## src/rtl/div32_pkg.sv

```systemverilog
// -----------------------------------------------------------------------------
// div32_pkg -- shared definitions for the sequential divider.
//   state_e     : divider FSM states (IDLE, RUN, DONE)
//   DIV_WIDTH   : default operand/result width
//   CNT_W       : iteration counter width for the default width
//   cnt_width() : counter width for an arbitrary operand width
// -----------------------------------------------------------------------------
package div32_pkg;

    localparam int DIV_WIDTH = 32;
    localparam int CNT_W     = $clog2(DIV_WIDTH + 1);

    typedef enum logic [1:0] {
        IDLE = 2'd0,
        RUN  = 2'd1,
        DONE = 2'd2
    } state_e;

    function automatic int cnt_width(input int w);
        return $clog2(w + 1);
    endfunction

endpackage

```

## src/rtl/_32bit_sub.sv

```systemverilog
// -----------------------------------------------------------------------------
// _32bit_sub -- two's-complement subtractor: {cout, diff} = a + ~b + cin.
// With cin = 1 this is a - b; cout = 1 means no borrow (a >= b, unsigned).
// Ports:
//   a, b  : input  [WIDTH-1:0] operands
//   cin   : input  carry-in (tie to 1 for a plain subtract)
//   diff  : output [WIDTH-1:0] difference
//   cout  : output carry-out (inverted borrow)
// -----------------------------------------------------------------------------
module _32bit_sub #(
    parameter int WIDTH = 32
) (
    input  logic [WIDTH-1:0] a,
    input  logic [WIDTH-1:0] b,
    input  logic             cin,
    output logic [WIDTH-1:0] diff,
    output logic             cout
);

    assign {cout, diff} = {1'b0, a} + {1'b0, ~b} + {{WIDTH{1'b0}}, cin};

endmodule

```

## src/rtl/div32_seq.sv

```systemverilog
// -----------------------------------------------------------------------------
// div32_seq -- multi-cycle restoring divider, one quotient bit per clock.
// Optional signed support is compiled in with `define DIV32_SIGNED_EN.
// Ports:
//   clk, reset          : rising-edge clock, synchronous active-high reset
//   start               : launch a division (taken only in IDLE)
//   dividend, divisor   : operands, captured on the accepted start
//   signed_op           : two's-complement mode (DIV32_SIGNED_EN only)
//   busy                : high in RUN and DONE
//   done                : one-cycle pulse, results valid
//   quotient, remainder : results, held until the next accepted start
//   div_by_zero         : captured divisor was zero, held with results
// -----------------------------------------------------------------------------
module div32_seq
    import div32_pkg::*;
#(
    parameter int WIDTH = DIV_WIDTH
) (
    input  logic             clk,
    input  logic             reset,
    input  logic             start,
    input  logic [WIDTH-1:0] dividend,
    input  logic [WIDTH-1:0] divisor,
`ifdef DIV32_SIGNED_EN
    input  logic             signed_op,
`endif
    output logic             busy,
    output logic             done,
    output logic [WIDTH-1:0] quotient,
    output logic [WIDTH-1:0] remainder,
    output logic             div_by_zero
);

    localparam int CW = cnt_width(WIDTH);

    state_e           state_q, state_d;
    logic [CW-1:0]    cnt_q, cnt_d;
    logic [WIDTH-1:0] rem_q, rem_d;        // partial remainder
    logic [WIDTH-1:0] quo_q, quo_d;        // dividend shifting out, quotient shifting in
    logic [WIDTH-1:0] dsr_q, dsr_d;        // captured divisor
    logic [WIDTH-1:0] quotient_q, quotient_d;
    logic [WIDTH-1:0] remainder_q, remainder_d;
    logic             dbz_q, dbz_d;

    // One restoring step: the widened subtract keeps the borrow visible even
    // though the shifted remainder can reach WIDTH+1 bits.
    logic [WIDTH:0]   sub_a, sub_b, sub_diff;
    logic             sub_cout;
    logic [WIDTH-1:0] step_rem, step_quo;

    assign sub_a = {rem_q, quo_q[WIDTH-1]};
    assign sub_b = {1'b0, dsr_q};

    _32bit_sub #(.WIDTH(WIDTH + 1)) u_sub (
        .a    (sub_a),
        .b    (sub_b),
        .cin  (1'b1),
        .diff (sub_diff),
        .cout (sub_cout)
    );

    assign step_rem = sub_cout ? sub_diff[WIDTH-1:0] : sub_a[WIDTH-1:0];
    assign step_quo = {quo_q[WIDTH-2:0], sub_cout};

    // Operand conditioning on capture and sign fix-up on completion.
    logic [WIDTH-1:0] cap_dividend, cap_divisor;
    logic [WIDTH-1:0] fin_quo, fin_rem, dz_rem;

`ifdef DIV32_SIGNED_EN
    logic neg_quo_q, neg_quo_d, neg_rem_q, neg_rem_d;
    logic sa, sb;

    assign sa           = signed_op & dividend[WIDTH-1];
    assign sb           = signed_op & divisor[WIDTH-1];
    assign cap_dividend = sa ? -dividend : dividend;
    assign cap_divisor  = sb ? -divisor  : divisor;
    // Quotient truncates toward zero; remainder follows the dividend's sign.
    // The most-negative dividend negates to itself and needs no special case.
    assign fin_quo      = neg_quo_q ? -step_quo : step_quo;
    assign fin_rem      = neg_rem_q ? -step_rem : step_rem;
    // Divide-by-zero hands back the original dividend.
    assign dz_rem       = neg_rem_q ? -quo_q : quo_q;
`else
    assign cap_dividend = dividend;
    assign cap_divisor  = divisor;
    assign fin_quo      = step_quo;
    assign fin_rem      = step_rem;
    assign dz_rem       = quo_q;
`endif

    always_comb begin
        // NOTE: every signal assigned here gets a hold default first so the
        // case arms below cannot infer latches.
        state_d     = state_q;
        cnt_d       = cnt_q;
        rem_d       = rem_q;
        quo_d       = quo_q;
        dsr_d       = dsr_q;
        quotient_d  = quotient_q;
        remainder_d = remainder_q;
        dbz_d       = dbz_q;
`ifdef DIV32_SIGNED_EN
        neg_quo_d   = neg_quo_q;
        neg_rem_d   = neg_rem_q;
`endif
        case (state_q)
            IDLE: begin
                if (start) begin
                    state_d   = RUN;
                    cnt_d     = CW'(WIDTH);
                    rem_d     = '0;
                    quo_d     = cap_dividend;
                    dsr_d     = cap_divisor;
                    dbz_d     = 1'b0;
`ifdef DIV32_SIGNED_EN
                    neg_quo_d = sa ^ sb;
                    neg_rem_d = sa;
`endif
                end
            end
            RUN: begin
                if (dsr_q == '0) begin
                    // Zero divisor: no iterations, straight to DONE.
                    state_d     = DONE;
                    cnt_d       = '0;
                    quotient_d  = '1;
                    remainder_d = dz_rem;
                    dbz_d       = 1'b1;
                end else begin
                    rem_d = step_rem;
                    quo_d = step_quo;
                    cnt_d = cnt_q - 1'b1;
                    // The last step's result goes straight to the outputs.
                    if (cnt_q == CW'(1)) begin
                        state_d     = DONE;
                        quotient_d  = fin_quo;
                        remainder_d = fin_rem;
                    end
                end
            end
            DONE:    state_d = IDLE;
            default: state_d = IDLE;
        endcase
    end

    always_ff @(posedge clk) begin
        // NOTE: non-blocking assignments so every flop samples the values
        // from before this edge, independent of statement order.
        // NOTE: the reset clears the whole datapath, not just the FSM, so
        // outputs read as zero after reset.
        if (reset) begin
            state_q     <= IDLE;
            cnt_q       <= '0;
            rem_q       <= '0;
            quo_q       <= '0;
            dsr_q       <= '0;
            quotient_q  <= '0;
            remainder_q <= '0;
            dbz_q       <= 1'b0;
`ifdef DIV32_SIGNED_EN
            neg_quo_q   <= 1'b0;
            neg_rem_q   <= 1'b0;
`endif
        end else begin
            state_q     <= state_d;
            cnt_q       <= cnt_d;
            rem_q       <= rem_d;
            quo_q       <= quo_d;
            dsr_q       <= dsr_d;
            quotient_q  <= quotient_d;
            remainder_q <= remainder_d;
            dbz_q       <= dbz_d;
`ifdef DIV32_SIGNED_EN
            neg_quo_q   <= neg_quo_d;
            neg_rem_q   <= neg_rem_d;
`endif
        end
    end

    assign busy        = (state_q != IDLE);
    assign done        = (state_q == DONE);
    assign quotient    = quotient_q;
    assign remainder   = remainder_q;
    assign div_by_zero = dbz_q;

endmodule

```

## config.mk

```make
export PLATFORM = ihp-sg13g2
export DESIGN_NAME = div32_seq
export DESIGN_NICKNAME = d
export VERILOG_FILES = /design/src/rtl/div32_pkg.sv /design/src/rtl/_32bit_sub.sv /design/src/rtl/div32_seq.sv
export SDC_FILE = /design/constraint.sdc
export NUM_CORES = 1
export LEC_CHECK = 0
export ABC_AREA = 1
export CAP_MARGIN = 40
export CORE_ASPECT_RATIO = 1.75
export CORE_MARGIN = 30
export CORE_UTILIZATION = 33
export CTS_BUF_LIST = sg13g2_buf_16
export DETAILED_ROUTE_END_ITERATION = 10
export DONT_BUFFER_PORTS = 1
export GPL_ROUTABILITY_DRIVEN = 0
export SETUP_SLACK_MARGIN = 0.1
export SYNTH_ARGS = -nofsm -noshare
export SYNTH_HDL_FRONTEND = slang
export SYNTH_HIERARCHICAL = 1
export SYNTH_SLANG_ARGS = --single-unit
```

## constraint.sdc

```tcl
create_clock -name clk -period 3.9 [get_ports clk]
set_input_delay 0.39 -clock clk [delete_from_list [all_inputs] [get_ports clk]]
set_output_delay 0.39 -clock clk [all_outputs]
set_load 0.01 [all_outputs]
```

# Word level (Yosys, flattened, before mapping)
# Index checks and enable logic that the tools add are counted.
[totals]
mem_count = 0
romBits = 0
out_inout_bits = 67
input_bits = 67
latchBits = 0
register_bits = 169
word_cells = 51
mem_bits_rw = 0
[classes]
n_bitwise = 1
n_reduce_logical = 11
eq_ne = 7
mux = 21
n_addsub = 3
shift = 0
n_lt_le_gt_ge = 0
n_mul = 0
div_mod_pow = 0
[op_table]
columns = ["operator", "count"]
rows = [
  ["two-way mux 32 bit", 9],
  ["one-hot mux 32 bit (2 select lines)", 2],
  ["adder 33 x 33 -> 34 bit", 1],
  ["adder 34 x 1 -> 34 bit (second input constant)", 1],
  ["NOT 32 -> 33 bit", 1],
  ["logical NOT 32 bit", 1],
  ["two-way mux 6 bit", 2],
  ["one-hot mux 6 bit (2 select lines)", 1],
  ["AND reduction 2 bit", 4],
  ["equality test 6 x 1 -> 1 bit (second input constant)", 1],
  ["two-way mux 2 bit", 3],
  ["inequality test 2 bit (second input constant)", 3],
  ["AND reduction 3 bit", 2],
  ["nonzero test 2 bit", 3],
  ["subtractor 6 x 1 -> 6 bit (second input constant)", 1],
  ["one-hot mux 2 bit (2 select lines)", 1],
  ["inequality test 3 bit (second input constant)", 1],
  ["equality test 2 x 1 -> 1 bit (second input constant)", 1],
  ["equality test 2 bit (second input constant)", 1],
  ["logical NOT 2 bit", 1],
  ["two-way mux 1 bit", 2],
  ["one-hot mux 1 bit (2 select lines)", 1],
]

# Logic depth before layout (Yosys ltp)
# Gate-level depths: netlist of run 1.
[logic_depth]
word_depth = 6
depth_mapped = 43

# Modules after synthesis
# The synthesis of run 1 kept the hierarchy.
[by_module_without_submodules]
columns = ["mod", "seq_area_each_um2", "cells_each", "instances", "area_each_um2"]
rows = [
  ["div32_seq", 8279.1, 1350, 1, 17703.1],
  ["_32bit_sub", 0.0, 312, 1, 2716.1],
]

# Worst setup path before layout of run 1
# Ideal clock, no wire load.
[synth_timing]
path_type = "reg2reg"
from = "reg dsr_q[1]"
to = "reg remainder_q[15] (netlist: remainder[15])"
t_arrival_ns = 2.486
path_stages_with_launch = 42
path_buffers = 3
synth_period_minus_slack_ns = 2.606
path_slack_ns = 1.294
cell_sequence = "dfrbpq_1 -> xnor2_1 -> nor2b_2 -> nor2b_2 -> nand2_2 -> nand3_1 -> nand2_2 -> nand2_2 -> nand2_2 -> nand2_2 -> nand2_2 -> nand2_2 -> o21ai_1 -> nand2_1 -> nand2_2 -> nand2_2 -> nand2_2 -> nand2_2 -> [6 not listed] -> nand2_2 -> nand2_2 -> nand2_2 -> nand2_2 -> nand2_2 -> nand2_2 -> nand2_2 -> nand2_1 -> nand2_1 -> buf_1 -> buf_2 -> buf_2 -> nand2_1 -> o21ai_1 -> inv_1 -> o21ai_1 -> nor2_1 -> nor2_1"
[synth_via]
elab_chain_len = 6
elab_cells_between_ends = 9
classes_between = "add/sub: 2; mux: 3; bitwise: 1; reduce/logical: 3"
[synth_rtl]
columns = ["element", "line", "source"]
rows = [
  ["from (decl)", "div32_seq.sv:40", "logic [WIDTH-1:0] dsr_q, dsr_d;"],
  ["from (signal assigned)", "div32_seq.sv:169", "dsr_q <= dsr_d;"],
  ["NOT 32 -> 33 bit", "_32bit_sub.sv:20", "assign {cout, diff} = {1'b0, a} + {1'b0, ~b} + {{WIDTH{1'b0}}, cin};"],
  ["adder 33 x 33 -> 34 bit", "_32bit_sub.sv:20", ""],
  ["adder 34 x 1 -> 34 bit", "_32bit_sub.sv:20", ""],
  ["net sub_cout", "div32_seq.sv:48", "logic sub_cout;"],
  ["two-way mux 32 bit", "div32_seq.sv:62", "assign step_rem = sub_cout ? sub_diff[WIDTH-1:0] : sub_a[WIDTH-1:0];"],
  ["two-way mux 32 bit", "div32_seq.sv:134", "if (cnt_q == CW'(1)) begin"],
  ["two-way mux 32 bit", "div32_seq.sv:122", "if (dsr_q == '0) begin"],
  ["to (signal assigned)", "div32_seq.sv:171", "remainder_q <= remainder_d;"],
  ["to (decl)", "div32_seq.sv:42", "logic [WIDTH-1:0] remainder_q, remainder_d;"],
]
# The timed path passes the listed nets, and every way through them passes these cells. The select of a mux whose other input is x is not followed.
# A chain may end at the register's enable or synchronous reset.

# Worst setup path in the final report of run 1
[layout_timing]
from = "reg quo_q[31] (netlist: dz_rem[31])"
to = "reg remainder_q[5] (netlist: remainder[5])"
[layout_via]
elab_chain_len = 5
[layout_rtl]
columns = ["element", "line", "source"]
rows = [
  ["from (decl)", "div32_seq.sv:39", "logic [WIDTH-1:0] quo_q, quo_d;"],
  ["from (signal assigned)", "div32_seq.sv:168", "quo_q <= quo_d;"],
  ["adder 33 x 33 -> 34 bit", "_32bit_sub.sv:20", ""],
  ["adder 34 x 1 -> 34 bit", "_32bit_sub.sv:20", ""],
  ["net sub_cout", "div32_seq.sv:48", ""],
  ["two-way mux 32 bit", "div32_seq.sv:62", ""],
  ["two-way mux 32 bit", "div32_seq.sv:134", ""],
  ["two-way mux 32 bit", "div32_seq.sv:122", ""],
]
# The timed path passes the listed nets, and every way through them passes these cells. The select of a mux whose other input is x is not followed.

==> key figures, run 1 <==
Synth
  • Cell Area, Synth: 20,300 µm²
  • Warnings from Yosys: 4
  • Mapped Cells: 1,650
  • Mean Syn Cell Area: 12.3 µm²

Route
  • DR iter-0 viols: 440
  • Top Layer Used: Metal5
  • WL Metal3: 20.3 mm
  • Routed len/inst: 22.9 µm
  • Vias: 9,989
  • Drt drc: 0
  • WL Metal2: 22.9 mm
  • Routed length on Metal4: 778 µm
  • Remaining antenna violation count: 0
  • Routed WL: 43.9 mm
  • Post-DR vias/cell: 5.22
  • Drt first pass iters: 5

Floorplanning
  • Core area: 60,900 µm²
  • Die Wd: 248 µm
  • N_taps: 0
  • Die span in y: 388 µm
  • Die ar.: 96,100 µm²
  • Number of placement rows: 86
  • Starting Density: 33.4%
  • I/O pins: 134

Status
  • Status: complete, but fails checks
  • Violated checks: max-fanout violations

Clocking
  • Max Buffers Root-to-Sink: 3
  • Skew-Pair Late Insertion Delay: 0.30 ns
  • Post-CTS setup buffers: 0
  • Post-cts resize count: 0
  • Total CTS buffers: 49
  • CTS Root Cell: buf_16
  • Hold_buf cts: 0
  • TritonCTS clock tree: built
  • CTS H-Tree Depth: 5
  • Reg clk slew, reported paths: 0.02 ns
  • CTS sink cnt: 169

Timing
  • Worst Max-Slew Pin Slew: 0.473 ns
  • Slew Limit Fails: 0
  • Final worst-path cycle share: 82.3%
  • Slew margin rel.: 81.1%
  • Setup TNS: 0 ns
  • Final min period: 3.21 ns
  • Final setup vio count: 0
  • FMAX: 311 MHz
  • Max-fanout violation count: 1
  • Clock skew: 0.0116 ns
  • Final Hold Vio Count: 0
  • Unrepaired setup endpoints after global routing: false

Worst setup path
  • Critical Path Source Type: flop
  • Crit path DAT: 3.39 ns
  • Reg2reg path depth: 42
  • Critical R2R Capture: remainder[5]
  • Worst reg-to-reg setup slack: 0.69 ns
  • Nature of the critical path endpoint: flop
  • R2R Path Start: dz_rem[31]
  • Critical path's slowest cell: nand2_1
  • Crit-path max FO: 8
  • Critical path's largest stage delay: 0.20 ns
  • Cell mode on critical path: nand2_2
  • Worst path required time: 4.07 ns
  • Critical path class: reg2reg

Final layout
  • Share of cells above drive strength 1: 5.90%
  • # diodes: 0
  • Post-layout util: 38.9%
  • Fillers: 4,018
  • Nets: 1,975
  • Area growth, synth to finish: 16.5%

Placement
  • Final HPWL DP: 36.3 mm
  • Port Buf Inserts: 0

Global routing
  • First-pass GRT wire length: 67.1 mm
  • Largest net degree at the start of global routing: 17
  • Grt ovf: 0
  • Vias in the first global route: 9,985
  • Initial antenna violation count: 0
  • Gr usage total: 6.10%

Power and ir drop
  • Overall Power: 6.18 mW
  • Pwr per Cell Area: 261 nW/µm²
  • Worst vdd ir: 0.00452 V
  • Leakage power: 2420 nW

Hold path
  • Hold_sp: reset
  • Min-Delay Endpoint: quotient[31]
  • WHS Path Cells: 1
  • Min-Delay Path Class: in2reg

Flow run
  • Max Cap Viol: 0
[placed cells by master (no fill, tap or decap)]
cell type / count
nand2_1: 356
inv_1: 260
nor2_1: 222
tiehi: 171
dfrbpq_1: 169
nand3_1: 136
buf_1: 130
o21ai_1: 106
a21oi_1: 93
nor2b_1: 78
buf_16: 49
nand2_2: 45
xnor2_1: 30
nand2b_1: 26
nand4_1: 9
nor2_2: 8
xor2_1: 7
inv_2: 6
tielo: 3
buf_2: 2
nor2b_2: 2
and2_1: 2
nor3_1: 1
a22oi_1: 1
or2_1: 1
a21oi_2: 1
a221oi_1: 1
[routing by layer]
layer	vias up	GRT usage, %
Metal1	5527	-
Metal2	4325	15.0
Metal3	135	9.95
Metal4	2	0
Metal5	-	0
[stage by stage]
step	hold slack, ns	setup slack, ns	instance area, µm²	instances
6_report	0.156	0.689	23700	1915
5_1_grt	0.123	0.396	23700	1915
4_1_cts	0.136	0.695	23700	1915
3_5_place_dp	0.303	0.702	21400	1857
3_3_place_gp	0.304	0.754	21400	1857
2_1_floorplan	0.283	1.29	21600	1822
[critical path: cells and delay by family, from the launching register on]
| family | cells | cell delay [ns] |
|---|---|---|
| buf+inv | 5 | 0.52 |
| compound gates | 4 | 0.45 |
| flops | 1 | 0.19 |
| simple gates | 33 | 1.94 |
[state kept, by name, indices dropped and copies added (netlist names)]
signal and flops:
dsr_q 32, dz_rem 32, quotient 32, rem_q 32
remainder 32, cnt_q 6, state_q 2, div_by_zero 1
[where the power goes]
| part | total [mW] | switching (mW) | internal, mW |
|---|---|---|---|
| Clock | 2.52 | 0.693 | 1.83 |
| Sequential | 2.62 | 0.0790 | 2.54 |
| Combinational | 1.04 | 0.642 | 0.400 |
[final cells by class]
class / count / area [µm²] / area share [%]
repair buffers: 132 / 962 / 4.06
multi-input cells: 1125 / 9490 / 40.1
inverters: 257 / 1410 / 5.95
clock buffers: 49 / 2220 / 9.39
flip-flops and latches: 169 / 8280 / 35.0
tie cells: 174 / 1260 / 5.33
clock inverters: 9 / 49.0 / 0.207
[worst max-delay path by stage]
| stage | from | end | slack, ns | cells after the start |
|---|---|---|---|---|
| 2_1_floorplan | dsr_q[1] | remainder[15] | 1.29 | 41 |
| 3_3_place_gp | dz_rem[31] | remainder[2] | 0.75 | 42 |
| 3_5_place_dp | dz_rem[31] | remainder[4] | 0.70 | 42 |
| 4_1_cts | dz_rem[31] | remainder[4] | 0.70 | 42 |
| 5_1_grt | dsr_q[0] | remainder[5] | 0.40 | 41 |
| 6_report | dz_rem[31] | remainder[5] | 0.69 | 42 |
Power figures use the tool's default switching activity.
==> inputs of run 2 (changes only) <==
--- a/config.mk
+++ b/config.mk
@@ -5,7 +5,7 @@
 export SDC_FILE = /design/constraint.sdc
 export NUM_CORES = 1
 export LEC_CHECK = 0
-export ABC_AREA = 1
+export ABC_AREA = 0
 export CAP_MARGIN = 40
 export CORE_ASPECT_RATIO = 1.75
 export CORE_MARGIN = 30
==> constraint.sdc (replaced) <==
create_clock -name clk -period 3.3 [get_ports clk]
set_input_delay 0.33 -clock clk [delete_from_list [all_inputs] [get_ports clk]]
set_output_delay 0.33 -clock clk [all_outputs]
set_load 0.01 [all_outputs]
==> run 2 against run 1 <==
The run still ends with max-fanout violations unresolved. Final cell count shrank 24%. Combinational power shrank 48%. Synthesized cell count shrank 27%. Utilization up 0.68 points. Non-clock buffer count fell by 29. Design area fell by 7.2%. Sequential cell count is the same. Via count down 11%. Clock power is 18% higher. Clock skew fell by 0.0013 ns. Area after synthesis down 8.6%.
==> key figures, run 2 <==
Status
  • Status: complete, but fails checks
  • Violated checks: max-fanout violations

Synth
  • Mean Syn Cell Area: 15.4 µm² (+25%)
  • Cell Area, Synth: 18,600 µm² (-8.6%)
  • Mapped Cells: 1,209 (-27%)
  • Warnings from Yosys: 4 (unchanged)

Floorplanning
  • N_taps: 0 (unchanged)
  • Die Wd: 239 µm (-3.3%)
  • Number of placement rows: 82 (-4.7%)
  • Die ar.: 89,500 µm² (-6.9%)
  • I/O pins: 134 (unchanged)
  • Starting Density: 33.5% (+0.073 points)
  • Die span in y: 374 µm (-3.7%)
  • Core area: 55,500 µm² (-8.8%)

Power and ir drop
  • Overall Power: 6.57 mW (+6.2%)
  • Pwr per Cell Area: 299 nW/µm² (+14%)
  • Worst vdd ir: 0.00887 V (+96%)
  • Leakage power: 2200 nW (-9.0%)

Worst setup path
  • Worst setup path startpoint: dsr_q[16]
  • Levels on crit path: 17 (-60%)
  • Worst path required time: 3.47 ns (-0.60 ns)
  • Worst Path Buf+Inv: 1 (-4)
  • Critical Path Source Type: flop
  • Top delay family on crit path: simple AND/OR/NAND/NOR gates
  • Reg2reg path depth: 17 (-60%)
  • Crit-path max FO: 8 (unchanged)
  • Nature of the critical path endpoint: flop
  • Crit path DAT: 3.07 ns (-0.32 ns)
  • Critical path's slowest cell: or4_1
  • CP cell instances: nor2b_1 -> o21ai_1 -> nor3_1 -> nand3_1 -> or4_1 -> and4_2 -> nor4_1 -> nor4_1 -> nor2b_2 -> a21o_1 -> nand2_2 -> buf_1 -> mux2_1 -> nand3_1 -> nor2_1 -> o21ai_1 -> nand3_1
  • Critical path class: reg2reg
  • Critical path's largest stage delay: 0.29 ns (+0.09 ns)
  • Cell mode on critical path: nand3_1
  • R2R Path Start: dsr_q[16]

Global routing
  • Gr usage total: 6.22% (+0.12 points)
  • Grt ovf: 0 (unchanged)
  • Largest net degree at the start of global routing: 73 (+56)
  • Vias in the first global route: 8,829 (-12%)
  • Initial antenna violation count: 0 (unchanged)
  • First-pass GRT wire length: 63.6 mm (-5.2%)

Timing
  • Max-fanout violation count: 1 (unchanged)
  • Setup TNS: 0 ns (unchanged)
  • Final min period: 2.89 ns (-0.316 ns)
  • Slew margin rel.: 80.8% (-0.33 points)
  • Final Hold Vio Count: 0 (unchanged)
  • Final setup vio count: 0 (unchanged)
  • Final worst-path cycle share: 87.7% (+5.4 points)
  • Unrepaired setup endpoints after global routing: false
  • Worst hold slack: 0.101 ns (-0.0549 ns)
  • Clock skew: 0.0103 ns (-0.00129 ns)
  • Worst Max-Slew Pin Slew: 0.482 ns (+0.00836 ns)
  • Slew Limit Fails: 0 (unchanged)
  • FMAX: 345 MHz (+11%)

Flow run
  • Max Cap Viol: 0 (unchanged)

Final layout
  • # diodes: 0 (unchanged)
  • Fillers: 3,489 (-13%)
  • Multi-input logic area: 8870 µm² (-6.6%)
  • Commonest non-fill, non-tap cell in the layout: tiehi
  • Post-layout util: 39.6% (+0.68 points)
  • Nets: 1,514 (-23%)
  • Sequential cell area: 8280 µm² (unchanged)
  • Share of cells above drive strength 1: 5.09% (-0.81 points)
  • Area growth, synth to finish: 18.3%
  • Most frequent cells in the layout: 172 x tiehi, 169 x dfrbpq_1, 135 x nand3_1

Hold path
  • Min-Delay Path Class: in2reg
  • Hold_sp: reset
  • WHS Path Cells: 1 (unchanged)

Route
  • Vias: 8,892 (-11%)
  • Remaining antenna violation count: 0 (unchanged)
  • WL Metal2: 22.6 mm (-1.1%)
  • Drt drc: 0 (unchanged)
  • WL Metal3: 18.0 mm (-11%)
  • Routed WL: 42.0 mm (-4.5%)
  • Routed length on Metal4: 1.37 mm (+76%)
  • Post-DR vias/cell: 6.12 (+17%)
  • Drt first pass iters: 5 (unchanged)
  • DR iter-0 viols: 509 (+16%)
  • Routed len/inst: 28.9 µm (+26%)

Clocking
  • TritonCTS clock tree: built
  • Reg clk slew, reported paths: 0.02 ns (about the same)
  • Max Buffers Root-to-Sink: 3 (unchanged)
  • Post-CTS setup buffers: 0 (unchanged)
  • Total CTS buffers: 49 (unchanged)
  • CTS Root Cell: buf_16
  • CTS H-Tree Depth: 5 (unchanged)
  • Skew-Pair Late Insertion Delay: 0.30 ns (about the same)
  • CTS sink cnt: 169 (unchanged)

Placement
  • Final HPWL DP: 33.8 mm (-6.8%)
  • Port Buf Inserts: 0 (unchanged)
## run 2: path summary, 6_finish.rpt
check	to	slack [ns]
min	quotient[28]	0.10
max	remainder[28]	0.41
min reg2reg	remainder[11]	0.31
max reg2reg	remainder[28]	0.41
## run 2: power by group
part / switching (mW) / internal (mW) / total (mW)
clock network: 0.817 / 2.16 / 2.98
logic: 0.342 / 0.197 / 0.539
registers: 0.0956 / 2.96 / 3.05
total: 1.25 / 5.31 / 6.57
## run 2: metal layers
metal   track usage, %  vias up  part of all wire (%)
Metal1               -     4666                     -
Metal2            16.1     3999                    54
Metal3            9.44      224                    43
Metal4           0.112        3                   3.3
Metal5               0        -                 0.081
## run 2: timing repair
| item | in CTS | in global routing |
|---|---|---|
| hold buffers | 0 | 0 |
| resized for setup | 0 | 2 |
| setup endpoints to repair | 0 | 34 |
## run 2: metrics by stage
stage,cells,area [µm²],setup slack [ns]
after global routing,1454,22000,0.124
final,1454,22000,0.405
after CTS,1454,22000,0.279
after floorplan,1381,19800,0.869
after global placement,1396,19700,0.350
after detailed placement,1396,19700,0.287
## run 2: layout make-up
type | count | share of cell area (%)
Sequential cell | 169 | 37.7
Tie cell | 174 | 5.75
Clock inverter | 9 | 0.223
Multi-Input combinational cell | 851 | 40.4
Timing Repair Buffer | 103 | 3.42
Clock buffer | 49 | 10.1
Inverter | 99 | 2.45
==> inputs of run 3 (changes only) <==
--- a/config.mk
+++ b/config.mk
@@ -5,7 +5,7 @@
 export SDC_FILE = /design/constraint.sdc
 export NUM_CORES = 1
 export LEC_CHECK = 0
-export ABC_AREA = 0
+export ABC_AREA = 1
 export CAP_MARGIN = 40
 export CORE_ASPECT_RATIO = 1.75
 export CORE_MARGIN = 30
==> run 3 against run 2 <==
The flow still finishes with violations (max-fanout violations). Worst setup slack lost 0.015 ns. First-iteration DRC count shrank 15%. Sequential cell count is the same. Routed wire length grew 5.7%.
==> key figures, run 3 (same netlist as run 1, synthesis figures left out) <==
Status
  • Status: complete, but fails checks
  • Violated checks: max-fanout violations

Route
  • Drt drc: 0 (unchanged)
  • DR iter-0 viols: 435 (-15%)
  • Vias: 10,100 (+14%)
  • Routed len/inst: 23.0 µm (-20%)
  • Remaining antenna violation count: 0 (unchanged)
  • Post-DR vias/cell: 5.24 (-14%)
  • Drt first pass iters: 5 (unchanged)
  • Routed WL: 44.4 mm (+5.7%)

Worst setup path
  • Nature of the critical path endpoint: flop
  • Critical path class: reg2reg
  • Cell mode on critical path: nand2_2
  • Crit path DAT: 3.08 ns (about the same)
  • R2R Path Start: dz_rem[31]
  • Worst setup path startpoint: dz_rem[31]
  • Reg2reg path depth: 41 (+24)
  • Top delay family on crit path: simple AND/OR/NAND/NOR gates
  • End of the critical path: rem_q[3]
  • Critical path's largest stage delay: 0.19 ns (-0.10 ns)
  • Critical R2R Capture: rem_q[3]
  • Critical Path Source Type: flop
  • Critical path's slowest cell: dfrbpq_1
  • Worst Path Buf+Inv: 4 (+3)
  • Worst reg-to-reg setup slack: 0.39 ns (-0.02 ns)
  • Levels on crit path: 41 (+24)
  • Crit-path max FO: 7 (-1)
  • Worst path required time: 3.47 ns (about the same)

Timing
  • Clock skew: 0.0120 ns (+0.00175 ns)
  • FMAX: 344 MHz (-0.53%)
  • Final Hold Vio Count: 0 (unchanged)
  • Final worst-path cycle share: 88.2% (+0.46 points)
  • Setup TNS: 0 ns (unchanged)
  • Worst Max-Slew Pin Slew: 0.500 ns (+0.0178 ns)
  • Unrepaired setup endpoints after global routing: false
  • Final worst slack: 0.390 ns (-0.0153 ns)
  • Final min period: 2.91 ns (+0.0153 ns)
  • Final setup vio count: 0 (unchanged)
  • Slew Limit Fails: 0 (unchanged)
  • Slew margin rel.: 80.1% (-0.71 points)
  • Max-fanout violation count: 1 (unchanged)

Global routing
  • Initial antenna violation count: 0 (unchanged)
  • Largest net degree at the start of global routing: 17 (-77%)
  • Vias in the first global route: 10,200 (+16%)
  • First-pass GRT wire length: 68.2 mm (+7.1%)
  • Gr usage total: 6.19% (-0.033 points)
  • Grt ovf: 0 (unchanged)

Clocking
  • Reg clk slew, reported paths: 0.02 ns (about the same)
  • CTS Root Cell: buf_16
  • Total CTS buffers: 49 (unchanged)
  • CTS sink cnt: 169 (unchanged)
  • Skew-Pair Late Insertion Delay: 0.30 ns (about the same)
  • Max Buffers Root-to-Sink: 3 (unchanged)
  • CTS H-Tree Depth: 5 (unchanged)
  • TritonCTS clock tree: built
  • Hold_buf cts: 0 (unchanged)

Final layout
  • Most frequent cells in the layout: 354 x nand2_1, 260 x inv_1, 221 x nor2_1
  • # diodes: 0 (unchanged)
  • Commonest non-fill, non-tap cell in the layout: nand2_1
  • Nets: 1,988 (+31%)
  • Post-layout util: 39.2% (-0.35 points)
  • Share of cells above drive strength 1: 6.64% (+1.5 points)
  • Area growth, synth to finish: 17.5%

Placement
  • Port Buf Inserts: 0 (unchanged)
  • DP Worst Slack: 0.205 ns (-0.0822 ns)
  • Final HPWL DP: 36.4 mm (+7.7%)

Floorplanning
  • N_taps: 0 (unchanged)
  • Die ar.: 96,100 µm² (+7.4%)
  • I/O pins: 134 (unchanged)
  • Die span in y: 388 µm (+3.9%)
  • Number of placement rows: 86 (+4.9%)
  • Die Wd: 248 µm (+3.4%)
  • Core area: 60,900 µm² (+9.7%)
  • Starting Density: 33.4% (-0.073 points)

Flow run
  • Max Cap Viol: 0 (unchanged)

Hold path
  • Min-Delay Path Class: in2reg
  • WHS Path Cells: 1 (unchanged)

Power and ir drop
  • Leakage power: 2410 nW (+9.4%)
  • Pwr per Cell Area: 309 nW/µm² (+3.3%)
  • Worst vdd ir: 0.00660 V (-26%)
## run 3: cell types whose count changed in the layout (fill, tap and decap cells not counted), sizes merged, moves of 39 or more
cell    change
a21o       -39
nand2     +310
inv       +158
nor2b      +54
buf        +42
nor2      +119
a221oi     -74
## run 3: metrics by stage
stage	total power [mW]	hold slack [ns]	cell area [µm²]	cells
finish	7.37	0.0940	23900	1928
floorplan	4.09	0.283	21600	1822
global placement	4.34	0.302	21400	1855
global route	7.69	0.0562	23900	1928
detailed placement	4.35	0.312	21400	1855
CTS	7.36	0.0631	23700	1913
## run 3: final cells by class
class / count / area (µm²)
fillers: 4012 / 37000
multi-input cells: 1125 / 9500
flip-flops and latches: 169 / 8280
clock buffers: 49 / 2220
inverters: 257 / 1410
tie cells: 174 / 1260
repair buffers: 145 / 1150
clock inverters: 9 / 49.0
## run 3: what timing repair did
item,CTS,global route
gates resized for setup,0,15
endpoints found under the setup margin,0,56
setup buffers,0,15
endpoints found under the hold margin,0,0
## run 3: report_power, final
group          internal, mW  switching [mW]  total, mW
Sequential             3.00          0.0946       3.10
Clock                  2.16           0.825       2.98
Combinational         0.522           0.768       1.29
Total                  5.68            1.69       7.37
## run 3: how the worst min path moves through the flow
| stage | slack (ns) | to | startpoint |
|---|---|---|---|
| after floorplan | 0.28 | dsr_q[2] | dsr_q[2] |
| final | 0.09 | state_q[1] | reset |
| after detailed placement | 0.31 | dsr_q[2] | dsr_q[2] |
| after global placement | 0.30 | cnt_q[1] | cnt_q[1] |
| after global routing | 0.06 | state_q[1] | reset |
| after CTS | 0.06 | state_q[1] | reset |
## run 3: per-layer routing
metal / wire [µm] / up-vias / GRT usage (%)
Metal3: 20300 / 164 / 10.3
Metal5: 0 / - / 0
Metal1: - / 5557 / -
Metal4: 1140 / 0 / 0.131
Metal2: 22900 / 4391 / 14.9
## run 3: worst register-to-register path, delay by kind of cell, from the launching register on
kind / cells / stage delay, ns
buf+inv: 4 / 0.38
simple gates: 34 / 1.92
flops: 1 / 0.19
compound gates: 3 / 0.34
